**config.mk**
```make
export PLATFORM = asap7
export DESIGN_NAME = count_seq_monitor
export DESIGN_NICKNAME = d
export VERILOG_FILES = /design/src/rtl/count_seq_monitor_pkg.sv /design/src/rtl/csm_next_val.sv /design/src/rtl/count_seq_monitor.sv
export SDC_FILE = /design/constraint.sdc
export NUM_CORES = 1
export LEC_CHECK = 0
export BUFFER_PORTS_ARGS = -buffer_cell BUFx2_ASAP7_75t_R
export CAP_MARGIN = 0
export CORE_UTILIZATION = 25
export CORNER = TC
export CTS_CLUSTER_SIZE = 8
export DETAILED_ROUTE_END_ITERATION = 10
export PLACE_DENSITY_LB_ADDON = 0.15
export SYNTH_ARGS = -nofsm -noshare
export SYNTH_HDL_FRONTEND = slang
export SYNTH_SLANG_ARGS = --single-unit
```
**constraint.sdc**
```tcl
# times in ps, capacitances in fF
create_clock -name clk -period 275 [get_ports clk]
set_input_delay 55 -clock clk [delete_from_list [all_inputs] [get_ports clk]]
set_output_delay 55 -clock clk [all_outputs]
set_load 2 [all_outputs]
```
**src/rtl/count_seq_monitor_pkg.sv**
```systemverilog
// Shared types and constants for the count sequence monitor.
// Optional feature macro used by the top: COUNT_SEQ_MONITOR_HIST_EN.
package count_seq_monitor_pkg;

   typedef enum logic [1:0] {
      ST_IDLE   = 2'd0,
      ST_HUNT   = 2'd1,
      ST_LOCKED = 2'd2
   } csm_state_e;

   localparam int unsigned ERR_CNT_W  = 8;
   localparam int unsigned STEP_CNT_W = 4;
   localparam int unsigned HIST_W     = 16;

endpackage

```
**src/rtl/csm_next_val.sv**
```systemverilog
// Combinational expected-next-legal-value generator for the sequence monitor.
// Also flags when ref_val is the last legal value in the counting direction.
module csm_next_val #(
   parameter int unsigned             WIDTH     = 3,
   parameter logic [2**WIDTH-1:0]     SKIP_MASK = '0,
   parameter bit                      DIR_UP    = 1'b1
) (
   input  logic [WIDTH-1:0] ref_val,
   output logic [WIDTH-1:0] nxt_val,
   output logic             is_last
);

   localparam int unsigned NVAL = 2**WIDTH;

   logic [WIDTH-1:0] cand;
   logic             found;

   // Walk outward from ref_val in the counting direction; first unskipped value wins.
   // If nothing else is legal the search lands back on ref_val itself.
   always_comb begin
      nxt_val = ref_val;
      found   = 1'b0;
      cand    = ref_val;
      for (int unsigned k = 1; k <= NVAL; k++) begin
         if (DIR_UP) begin
            cand = ref_val + k[WIDTH-1:0];
         end else begin
            cand = ref_val - k[WIDTH-1:0];
         end
         if (!found && !SKIP_MASK[cand]) begin
            nxt_val = cand;
            found   = 1'b1;
         end
      end
   end

   // A step is a wrap when the next legal value lies behind ref_val numerically.
   always_comb begin
      if (DIR_UP) begin
         is_last = (nxt_val <= ref_val);
      end else begin
         is_last = (nxt_val >= ref_val);
      end
   end

endmodule

```
**src/rtl/count_seq_monitor.sv**
```systemverilog
// Monitors an upstream skip/mod-N counter and reports lock, sequence errors and wraps.
// Define COUNT_SEQ_MONITOR_HIST_EN to add per-value occurrence counters (hist_addr/hist_data).
module count_seq_monitor
   import count_seq_monitor_pkg::*;
#(
   parameter int unsigned             WIDTH     = 3,
   parameter logic [2**WIDTH-1:0]     SKIP_MASK = '0,
   parameter bit                      DIR_UP    = 1'b1,
   parameter int unsigned             LOCK_N    = 2
) (
   input  logic                 clk,
   input  logic                 rst,
   input  logic [WIDTH-1:0]     q_in,
   input  logic                 q_vld,
   input  logic                 clr_err,
`ifdef COUNT_SEQ_MONITOR_HIST_EN
   input  logic [WIDTH-1:0]     hist_addr,
   output logic [HIST_W-1:0]    hist_data,
`endif
   output logic                 locked,
   output logic                 err,
   output logic                 wrap,
   output logic [ERR_CNT_W-1:0] err_cnt
);

   localparam int unsigned            NVAL     = 2**WIDTH;
   localparam logic [STEP_CNT_W-1:0] LOCK_TGT = STEP_CNT_W'(LOCK_N);

   csm_state_e               state_q, state_d;
   logic [WIDTH-1:0]         ref_val, ref_d;
   logic [STEP_CNT_W-1:0]    step, step_d, step_inc;
   logic                     err_d, wrap_d;
   logic [ERR_CNT_W-1:0]     err_cnt_d;
   logic [WIDTH-1:0]         exp_val;
   logic                     ref_is_last;
   logic                     legal;

   csm_next_val #(
      .WIDTH     (WIDTH),
      .SKIP_MASK (SKIP_MASK),
      .DIR_UP    (DIR_UP)
   ) u_next_val (
      .ref_val (ref_val),
      .nxt_val (exp_val),
      .is_last (ref_is_last)
   );

   assign legal    = !SKIP_MASK[q_in];
   assign step_inc = step + STEP_CNT_W'(1);

   always_ff @(posedge clk or posedge rst) begin
      if (rst) begin
         state_q <= ST_IDLE;
         ref_val <= '0;
         step    <= '0;
         locked  <= 1'b0;
         err     <= 1'b0;
         wrap    <= 1'b0;
         err_cnt <= '0;
      end else begin
         state_q <= state_d;
         ref_val <= ref_d;
         step    <= step_d;
         locked  <= (state_d == ST_LOCKED);
         err     <= err_d;
         wrap    <= wrap_d;
         err_cnt <= err_cnt_d;
      end
   end

   always_comb begin
      state_d   = state_q;
      ref_d     = ref_val;
      step_d    = step;
      err_d     = 1'b0;
      wrap_d    = 1'b0;
      err_cnt_d = err_cnt;

      if (q_vld) begin
         if (!legal) begin
            err_d   = 1'b1;
            state_d = ST_IDLE;
            step_d  = '0;
         end else begin
            case (state_q)
               ST_IDLE: begin
                  state_d = ST_HUNT;
                  ref_d   = q_in;
                  step_d  = '0;
               end
               ST_HUNT, ST_LOCKED: begin
                  if (q_in == exp_val) begin
                     ref_d = q_in;
                     if (state_q == ST_HUNT) begin
                        step_d = step_inc;
                        if (step_inc == LOCK_TGT) begin
                           state_d = ST_LOCKED;
                        end
                     end else begin
                        wrap_d = ref_is_last;
                     end
                  end else begin
                     err_d   = 1'b1;
                     state_d = ST_HUNT;
                     ref_d   = q_in;
                     step_d  = '0;
                  end
               end
               default: begin
                  state_d = ST_IDLE;
                  step_d  = '0;
               end
            endcase
         end
      end

      // Clear wins over a same-cycle increment; the err pulse itself is unaffected.
      if (clr_err) begin
         err_cnt_d = '0;
      end else if (err_d && (err_cnt != '1)) begin
         err_cnt_d = err_cnt + ERR_CNT_W'(1);
      end
   end

`ifdef COUNT_SEQ_MONITOR_HIST_EN
   logic [HIST_W-1:0] hist_mem [NVAL];

   always_ff @(posedge clk or posedge rst) begin
      if (rst) begin
         for (int unsigned i = 0; i < NVAL; i++) begin
            hist_mem[i] <= '0;
         end
      end else if (clr_err) begin
         for (int unsigned i = 0; i < NVAL; i++) begin
            hist_mem[i] <= '0;
         end
      end else if (q_vld && legal && (hist_mem[q_in] != '1)) begin
         hist_mem[q_in] <= hist_mem[q_in] + HIST_W'(1);
      end
   end

   assign hist_data = hist_mem[hist_addr];
`endif

endmodule

```
==> metrics.yaml, run 1 <==
cts:
  cts_root_buffer: "BUFx2"
  clock_path_buffers: 2
  cts_buffers: 3
  clock_latency_ps: 50
  clk_pin_slew_worst_paths_ps: 41
  cts_sinks: 20
  cts_tree: "built"
  ctsHtreeMaxLevel: 1
power_and_ir_drop:
  powerDensity_nw_per_um2: 8200
  peakVddDrop_mv: 2.15
  power_uw: 189
  leakage_uw: 0.0170
grt:
  grt_overflow_total: 0
  grt.total_usage_pct: 4.18
  grt_first_pass_wirelength_um: 581
  grt_pass1_vias: 1256
  grt_max_degree: 21
worst_setup_path:
  cp_slowest_cell: "DFFASRHQNx1"
  crit_buf_inv: 2
  startpoint_type: "register"
  crit_chain: "BUFx3 -> OR4x1 -> AND2x2 -> INVx3 -> AO211x2 -> OA21x2 -> OA21x2"
  end_kind: "register"
  crit_path_frequent_cell: "OA21x2"
  crit_family: "compound AO/OA/AOI/OAI gates"
  required_ps: 308
  critPathMaxStageDelay_ps: 75
  worst-path-max-fanout: 7
  crit_type: "register to register"
  cp.arrival_ps: 312
timing:
  worst_pin_slew_ps: 174
  period_share_pct: 101
  finalHoldViolCount: 0
  maxSlewHeadroom_pct: 45.6
  final_max_slew_viol_count: 0
  min_period_ps: 278
  timing.hold.ws_ps: 8.67
  grt_setup_unrepaired: "yes"
  setup_violations: 3
  fmax_mhz: 3590
  fin_ws_ps: -3.46
  clock_skew_ps: 5.81
yosys:
  syn-cell-area_sq_um: 17.2
  synth_comb_area_leader: "simple AND/OR/NAND/NOR gates"
  synth.distinct_cells: 32
  yosys_most_used_dff: "DFFASRHQNx1"
  synthTopCellsByArea: "DFFASRHQNx1 44%, OA21x2 5.9%, INVx1 5.8%"
  yosys.area.top_type: "DFFASRHQNx1"
  yosysSeqAreaShare_pct: 44.1
  yosys.area.top_type_share_pct: 44.1
  synth_compound_area_share_pct: 22.5
  synthXorXnorAreaFrac_pct: 0.932
  synthArstFlopShare_pct: 100
  synthCells: 123
  yosys.area_share.simple_pct: 23.3
  synth_fa_ha_area_share_pct: 0
  yosysWarnings: 1
  ys_ff_latch: 20
  synth_area_per_cell_sq_um: 0.140
detailed_routing:
  post_drt_wl_per_cell_um: 1.43
  drt_wl_total_um: 346
  drtIter0Drc: 28
  vias_per_cell: 5.36
  wl_m3_um: 165
  wl_m4_um: 19
  first_pass_iters: 3
  drc: 0
  num_vias: 1297
  ant_nets: 0
  m2_length_um: 150
cells_and_area:
  antenna_cells: 0
  post-route-util_pct: 34.5
  syn2layout_area_growth_pct: 34.2
  nNetsFinal: 190
  final_cell_area_sq_um: 23.1
  layout-drive-gt1-share_pct: 38.5
  finalNonFillerCells: 242
placement:
  dpl.cell_count: 232
  dpl-instance-area_sq_um: 21.9
  dp_hpwl_um: 258
  gp_congestion: 0.512
  place.port_buffers: 17
floorplanning:
  core_area_sq_um: 66.9
  core.rowCount: 30
  io_pins: 18
  die_h_um: 10.3
  start_util_pct: 25.7
  dieArea_sq_um: 106
  fp.dieW_um: 10.3
run_status:
  violations: "negative setup slack"
  run_status: "complete, but fails checks"
min_path:
  hold_path.class: "input port to register"
flow_run:
  maxCapViolations: 0
[layout by cell type, fill, tap and decap left out, drive strengths merged]
cell type  count
OR5            1
OAI21          8
AND3           8
AO211          2
NOR2           4
OA21          10
OA211          2
AO32           4
NOR3           1
AND5           1
OAI22          3
AO21           2
TIEHI         20
AOI21          2
OR4            5
OR3            8
AO22           1
DFFASRHQN     20
OR2            4
INV           25
XNOR2          1
BUF           41
NAND2          6
AND2           3
[synth_stat cells, drive strengths merged, types with 3 or more instances]
library cell and number:
NOR2 4, BUF 3, NAND2 6, AND2 3
AND3 8, OAI22 3, DFFASRHQN 20, OR2 4
INV 24, AO32 4, OAI21 8, OR3 8
OR4 5, OA21 10
[final cells by class]
class / count / area, sq um
clock buffers: 3 / 0.219
clock inverters: 1 / 0.0729
fillers: 336 / 43.8
inverters: 24 / 1.08
multi-input cells: 76 / 8.38
flip-flops and latches: 20 / 7.58
well taps: 60 / 1.75
tie cells: 20 / 0.875
repair buffers: 38 / 3.13
[timing repair]
action	in CTS	in global routing
endpoints found under the setup margin	7	9
gates resized for setup	1	4
setup buffers	2	3
hold buffers	0	0
pin swaps	6	8
cloned	1	0
[where the power goes]
group	switching (uW)	internal [uW]
Combinational	39.2	37.2
Sequential	5.84	64.4
Clock	30.0	12.9
Total	75.0	114
[registers in the layout (all words and copies together) (netlist names)]
signal,flops
err_cnt,8
err,1
wrap,1
state_q,2
step,4
locked,1
ref_val,3
[final timing paths]
path                            start         end  slack [ps]  depth (start not counted)
max in group asynchronous         rst     step[3]         200                          2
hold reg to reg            err_cnt[7]  err_cnt[7]          60                          1
hold / removal                clr_err  err_cnt[7]           9                          2
setup reg to reg           ref_val[0]  err_cnt[3]          -3                          7
setup / recovery           ref_val[0]  err_cnt[3]          -3                          7
min in group asynchronous         rst  err_cnt[0]          41                          2
[cells by family after synthesis]
| group | count (synthesis) |
|---|---|
| compound gates | 33 |
| xor+xnor | 1 |
| buf+inv | 27 |
| flops | 20 |
| other cells | 1 |
| simple gates | 41 |
[metal layers]
| layer | vias up | track usage (%) | share of wire [%] |
|---|---|---|---|
| M7 | - | 0 | 0 |
| M2 | 707 | 9.55 | 43 |
| M4 | 12 | 1.20 | 5.5 |
| M3 | 56 | 8.04 | 48 |
| M5 | 0 | 1.60 | 3.2 |
| M6 | 0 | 0 | 0 |
| M1 | 522 | - | - |
[through the flow]
stage	worst slack, ps	setup TNS [ps]
3_3_place_gp	-2.52	-6.25
6_report	-3.46	-4.06
3_5_place_dp	-4.68	-23.1
5_1_grt	-8.67	-32.3
4_1_cts	-0.836	-0.836
2_1_floorplan	-6.13	-33.4
Power figures use the tool's default switching activity.
==> run 2: changes to the inputs <==
--- a/config.mk
+++ b/config.mk
@@ -9,6 +9,7 @@
 export CAP_MARGIN = 0
 export CORE_UTILIZATION = 25
 export CORNER = TC
+export CTS_BUF_LIST = BUFx4_ASAP7_75t_R BUFx8_ASAP7_75t_R
 export CTS_CLUSTER_SIZE = 8
 export DETAILED_ROUTE_END_ITERATION = 10
 export PLACE_DENSITY_LB_ADDON = 0.15
==> run 2 against run 1 <==
Die area unchanged; the run now ends clean; maximum frequency increased by 2.1%; critical endpoint unchanged; register-to-register slack better by 6 ps; combinational power decreased by 2%; sequential share of layout area is 0.083 points higher; non-clock buffer count fell by 1; largest power group unchanged; largest cell class unchanged; first-iteration DRC count decreased by 18%; wire length is 0.87% lower; via count is 0.54% lower.
==> metrics.yaml, run 2 (same netlist as run 1, synthesis figures left out) <==
placement:
  place.port_buffers: 17  # unchanged
  dpl-instance-area_sq_um: 21.9  # unchanged
  pre_cts_slack_ps: -4.68  # unchanged
  gp_congestion: 0.512  # unchanged
  dpl.cell_count: 232  # unchanged
  dp_hpwl_um: 258  # unchanged
grt:
  grt_overflow_total: 0  # unchanged
  grt.total_usage_pct: 4.17  # -0.013 points
  grt_max_degree: 21  # unchanged
  grt_first_pass_wirelength_um: 579  # -0.34%
  grt_pass1_vias: 1248  # -0.64%
cells_and_area:
  finalNonFillerCells: 241  # -0.41%
  nFillCells: 334  # -0.60%
  layout_commonest_cell: "INVx1"
  nNetsFinal: 189  # -0.53%
  final_cell_area_sq_um: 23.0  # -0.25%
  final_cell_mix: "23 x INVx1, 20 x DFFASRHQNx1, 20 x TIEHIx1"
  largest_reg_flops: 8  # unchanged
  syn2layout_area_growth_pct: 33.9
  antenna_cells: 0  # unchanged
  top_register: "err_cnt"
  layout-drive-gt1-share_pct: 37.6  # -0.89 points
  top_regs: "err_cnt x8, step x4, ref_val x3"
timing:
  tns_ps: 0  # +4.06 ps
  fmax_mhz: 3670  # +2.1%
  grt_setup_unrepaired: "yes"
  finalHoldViolCount: 0  # unchanged
  min_period_ps: 273  # -5.63 ps
  final_max_slew_viol_count: 0  # unchanged
  maxSlewHeadroom_pct: 45.6  # about the same
  period_share_pct: 99.2  # -2.0 points
  clock_skew_ps: 2.64  # -3.18 ps
  fin_ws_ps: 2.17  # +5.63 ps
  worst_pin_slew_ps: 174  # -0.0195 ps
  setup_violations: 0  # -3
worst_setup_path:
  cp_slowest_cell: "DFFASRHQNx1"
  r2r_slack_ps: 2  # +6 ps
  end_kind: "register"
  required_ps: 312  # +4 ps
  crit_type: "register to register"
  crit_family: "compound AO/OA/AOI/OAI gates"
  crit_path_frequent_cell: "OA21x2"
  critPathMaxStageDelay_ps: 70  # -5 ps
  startpoint_type: "register"
  worst-path-max-fanout: 7  # unchanged
  cp.arrival_ps: 310  # -2 ps
  crit_chain: "BUFx3 -> OR4x1 -> AND2x2 -> INVx3 -> AO211x2 -> OA21x2 -> OA21x2"
  crit_buf_inv: 2  # unchanged
power_and_ir_drop:
  peakVddDrop_mv: 2.27  # +5.7%
  pwr-share-seq_pct: 36.1  # -1.0 points
  p_int_uw: 122  # +6.9%
  power_uw: 196  # +3.4%
  swShare_pct: 37.5  # -2.1 points
  clock_power_share_pct: 25.8  # +3.2 points
  powerDensity_nw_per_um2: 8500  # +3.6%
  leakage_uw: 0.0169  # -0.49%
  p_sw_uw: 73.5  # -2.0%
  combPwrFrac_pct: 38.2  # -2.1 points
detailed_routing:
  ant_nets: 0  # unchanged
  wl_m4_um: 20  # +5.3%
  drt_wl_total_um: 343  # -0.87%
  first_pass_iters: 3  # unchanged
  wl_m3_um: 162  # -1.8%
  drc: 0  # unchanged
  drtIter0Drc: 23  # -18%
  post_drt_wl_per_cell_um: 1.42  # -0.46%
  num_vias: 1290  # -0.54%
  m2_length_um: 149  # -0.67%
  vias_per_cell: 5.35  # -0.13%
flow_run:
  maxCapViolations: 0  # unchanged
cts:
  clk_pin_slew_worst_paths_ps: 24  # -17 ps
  cts_root_buffer: "BUFx4"
  cts_tree: "built"
  cts_sinks: 20  # unchanged
  clock_latency_ps: 53  # +3 ps
  clock_path_buffers: 2  # unchanged
  ctsHtreeMaxLevel: 1  # unchanged
  cts_buffers: 3  # unchanged
floorplanning:
  dieArea_sq_um: 106  # unchanged
  core_area_sq_um: 66.9  # unchanged
  die_h_um: 10.3  # unchanged
  core.rowCount: 30  # unchanged
  start_util_pct: 25.7  # unchanged
  fp.dieW_um: 10.3  # unchanged
  io_pins: 18  # unchanged
run_status:
  run_status: "complete, no violations"
min_path:
  hold_path.class: "input port to register"
run 2: per-layer routing:
layer,vias up,global-route usage [%],share of wire [%]
M4,12,1.20,5.8
M7,-,0,0
M1,520,-,-
M3,61,8.01,47
M6,0,0,0
M2,697,9.52,43
M5,0,1.60,3.2
run 2: stage by stage:
| stage | utilization, % | hold slack (ps) |
|---|---|---|
| after floorplan | - | 49.6 |
| after global placement | 32.8 | 62.7 |
| after detailed placement | 32.8 | 63.9 |
| after CTS | 33.9 | 8.44 |
| after global routing | 34.4 | 8.93 |
| final | 34.4 | 8.65 |
run 2: final timing paths:
kind	end	startpoint	cells past startpoint
min	err_cnt[7]	clr_err	2
min reg2reg	err_cnt[7]	err_cnt[7]	1
max	err_cnt[3]	ref_val[0]	7
max in group asynchronous	err_cnt[7]	rst	2
max reg2reg	err_cnt[3]	ref_val[0]	7
min in group asynchronous	err_cnt[0]	rst	2
run 2: area by class of cell:
| cell class | instances | area (sq um) | area share (%) |
|---|---|---|---|
| clock buffer | 3 | 0.306 | 1.33 |
| clock inverter | 1 | 0.0729 | 0.316 |
| inverter | 24 | 1.08 | 4.68 |
| multi-input combinational | 76 | 8.33 | 36.1 |
| sequential | 20 | 7.58 | 32.9 |
| tap | 60 | 1.75 | 7.59 |
| tie | 20 | 0.875 | 3.80 |
| timing repair buffer | 37 | 3.05 | 13.2 |
run 2: power by group through the flow:
stage | clock [uW] | sequential, uW | combinational (uW)
6_report | 50.5 | 70.6 | 74.8
5_1_grt | 54.7 | 71.0 | 78.5
4_1_cts | 52.6 | 70.5 | 70.2
3_5_place_dp | 0 | 72.5 | 65.7
3_3_place_gp | 0 | 72.5 | 65.7
2_1_floorplan | 0 | 72.5 | 50.5
run 2: what timing repair did:
item                       4_1_cts  5_1_grt
pin swaps                        4        2
hold buffers                     0        0
resized for setup                1        3
setup endpoints to repair        6        8
gates cloned                     1        0
setup buffers                    1        3
hold endpoints to repair         0        0
==> run 3: changes to the inputs <==
--- a/config.mk
+++ b/config.mk
@@ -7,6 +7,7 @@
 export LEC_CHECK = 0
 export BUFFER_PORTS_ARGS = -buffer_cell BUFx2_ASAP7_75t_R
 export CAP_MARGIN = 0
+export CORE_ASPECT_RATIO = 1.4
 export CORE_UTILIZATION = 25
 export CORNER = TC
 export CTS_BUF_LIST = BUFx4_ASAP7_75t_R BUFx8_ASAP7_75t_R
==> run 3 against run 2 <==
Sequential power increased by 0.6%; clock power increased by 20%; global-route usage increased by 0.23 points; final area increased by 2.0%; the flow now finishes with violations (negative setup slack); critical path type unchanged; first-iteration DRC count decreased by 22%; clock-buffer cell count increased by 1; setup slack got worse by 4.2 ps; cell count increased by 5.4%.
==> metrics.yaml, run 3 (same netlist as run 1, synthesis figures left out) <==
cells_and_area:
  final_cell_area_sq_um: 23.5  # +2.0%
  nFillCells: 354  # +6.0%
  nNetsFinal: 190  # +0.53%
  antenna_cells: 0  # unchanged
  syn2layout_area_growth_pct: 36.6
  top_regs: "err_cnt x8, step x4, ref_val x3"
  final_cell_mix: "23 x INVx1, 21 x BUFx3, 20 x DFFASRHQNx1, 20 x TIEHIx1, 17 x BUFx2"
  multi_input_area_sq_um: 8.33  # unchanged
  largest_reg_flops: 8  # unchanged
  layout_commonest_cell: "INVx1"
  layout-drive-gt1-share_pct: 37.9  # +0.34 points
  top_register: "err_cnt"
  post-route-util_pct: 34.7  # +0.29 points
  finalNonFillerCells: 254  # +5.4%
  ff_latch_area_sq_um: 7.58  # unchanged
worst_setup_path:
  regToRegStartpoint: "ref_val[0]"
  r2r_slack_ps: -2  # -4 ps
  crit_type: "register to register"
  required_ps: 311  # about the same
  r2r_cells: 6  # -1
  cp.arrival_ps: 313  # +3 ps
  r2r-end: "err_cnt[4]"
  startpoint_type: "register"
  end_kind: "register"
  worst-path-max-fanout: 7  # unchanged
power_and_ir_drop:
  pwr-share-seq_pct: 35.0  # -1.1 points
  swShare_pct: 35.8  # -1.7 points
  p_int_uw: 130  # +6.4%
  clock_power_share_pct: 30.0  # +4.2 points
  p_sw_uw: 72.5  # -1.3%
  combPwrFrac_pct: 35.0  # -3.2 points
  power_uw: 203  # +3.5%
  leakage_uw: 0.0173  # +2.6%
  powerDensity_nw_per_um2: 8620  # +1.4%
  peakVddDrop_mv: 1.88  # -17%
timing:
  final_max_slew_viol_count: 0  # unchanged
  setup_violations: 5  # +5
  maxSlewHeadroom_pct: 45.9  # +0.35 points
  clock_skew_ps: 2.76  # +0.120 ps
  min_period_ps: 277  # +4.15 ps
  worst_pin_slew_ps: 173  # -1.12 ps
  grt_setup_unrepaired: "yes"
  fmax_mhz: 3610  # -1.5%
  fin_ws_ps: -1.98  # -4.15 ps
  period_share_pct: 101  # +1.5 points
  finalHoldViolCount: 0  # unchanged
run_status:
  run_status: "complete, but fails checks"
  violations: "negative setup slack"
placement:
  gp_congestion: 0.526  # +2.8%
  dpl.cell_count: 247  # +6.5%
  dp_hpwl_um: 282  # +9.0%
  place.port_buffers: 17  # unchanged
  pre_cts_slack_ps: -9.10  # -4.42 ps
  dpl-instance-area_sq_um: 22.6  # +2.8%
grt:
  grt.total_usage_pct: 4.39  # +0.23 points
  grt_max_degree: 21  # unchanged
  grt_overflow_total: 0  # unchanged
  grt_first_pass_wirelength_um: 585  # +1.0%
  grt_pass1_vias: 1308  # +4.8%
detailed_routing:
  vias_per_cell: 5.20  # -2.8%
  drt_wl_total_um: 358  # +4.4%
  post_drt_wl_per_cell_um: 1.41  # -0.97%
  num_vias: 1322  # +2.5%
  drtIter0Drc: 18  # -22%
  first_pass_iters: 2  # -1
  ant_nets: 0  # unchanged
  drc: 0  # unchanged
floorplanning:
  start_util_pct: 25.4  # -0.30 points
  core.rowCount: 36  # +20%
  core_area_sq_um: 67.7  # +1.2%
  die_h_um: 11.8  # +15%
  io_pins: 18  # unchanged
  fp.dieW_um: 9.01  # -12%
  dieArea_sq_um: 106  # +0.45%
cts:
  clock_latency_ps: 53  # about the same
  cts_buffers: 3  # unchanged
  cts_tree: "built"
  ctsHtreeMaxLevel: 1  # unchanged
  clock_path_buffers: 2  # unchanged
  cts_sinks: 20  # unchanged
  cts_root_buffer: "BUFx4"
  clk_pin_slew_worst_paths_ps: 24  # about the same
min_path:
  hp-start: "clr_err"
  hold_path.class: "input port to register"
  holdPathEnd: "err_cnt[7]"
  worstHoldPathCells: 2  # unchanged
flow_run:
  maxCapViolations: 0  # unchanged
## run 3: changes by cell type in the layout (fill, tap and decap cells not counted)
cell and change:
BUFx8 +1, INVx2 +1, INVx3 -2, BUFx6f -1, BUFx3 +2
## run 3: what timing repair did
item / in CTS / in global routing
pin swaps: 3 / 4
resized for setup: 1 / 0
cloned: 1 / 0
hold buffers: 0 / 0
endpoints found under the setup margin: 6 / 8
setup buffers: 2 / 0
## run 3: worst max-delay path, stage by stage (launching register included)
cell and delay [ps]:
DFFASRHQNx1 76, AND2x2 33, AND3x1 15, OR4x2 53
AO211x2 40, OAI21x1 16, AND3x1 26
## run 3: routing by layer
layer / wire length, um / share of wire, % / GRT usage [%] / vias up
M1: - / - / - / 522
M2: 115 / 32 / 7.19 / 743
M3: 208 / 58 / 11.0 / 46
M4: 25 / 7.0 / 1.39 / 11
M5: 8 / 2.2 / 1.37 / 0
M6: 0 / 0 / 0 / 0
M7: 0 / 0 / 0 / -
## run 3: power by group through the flow
stage | clock [uW] | sequential [uW] | combinational [uW]
after floorplan | 0 | 72.5 | 50.5
after global placement | 0 | 72.8 | 65.2
after detailed placement | 0 | 72.9 | 65.4
after CTS | 61.8 | 71.1 | 71.2
after global routing | 64.8 | 71.5 | 74.5
final | 60.8 | 71.0 | 70.9
## run 3: area by class of cell
type,count,share of cell area (%)
repair buffers,38,13.1
clock buffers,4,2.05
inverters,24,4.53
flip-flops and latches,20,32.3
tie cells,20,3.72
multi-input cells,76,35.4
well taps,72,8.93
## run 3: through the flow
stage / hold slack [ps] / TNS (ps)
6_report: 8.91 / -4.76
2_1_floorplan: 49.6 / -33.4
3_5_place_dp: 68.9 / -44.7
3_3_place_gp: 69.1 / -30.8
4_1_cts: 8.86 / -6.08
5_1_grt: 8.43 / -36.1
## run 3: worst max-delay path by stage
stage / depth (start not counted) / slack [ps] / startpoint / to
floorplan: 7 / -6 / ref_val[0] / err_cnt[1]
global placement: 6 / -7 / ref_val[0] / err_cnt[2]
detailed placement: 6 / -9 / ref_val[0] / err_cnt[1]
CTS: 6 / -2 / ref_val[0] / err_cnt[6]
global route: 6 / -7 / ref_val[0] / err_cnt[6]
finish: 6 / -2 / ref_val[0] / err_cnt[4]
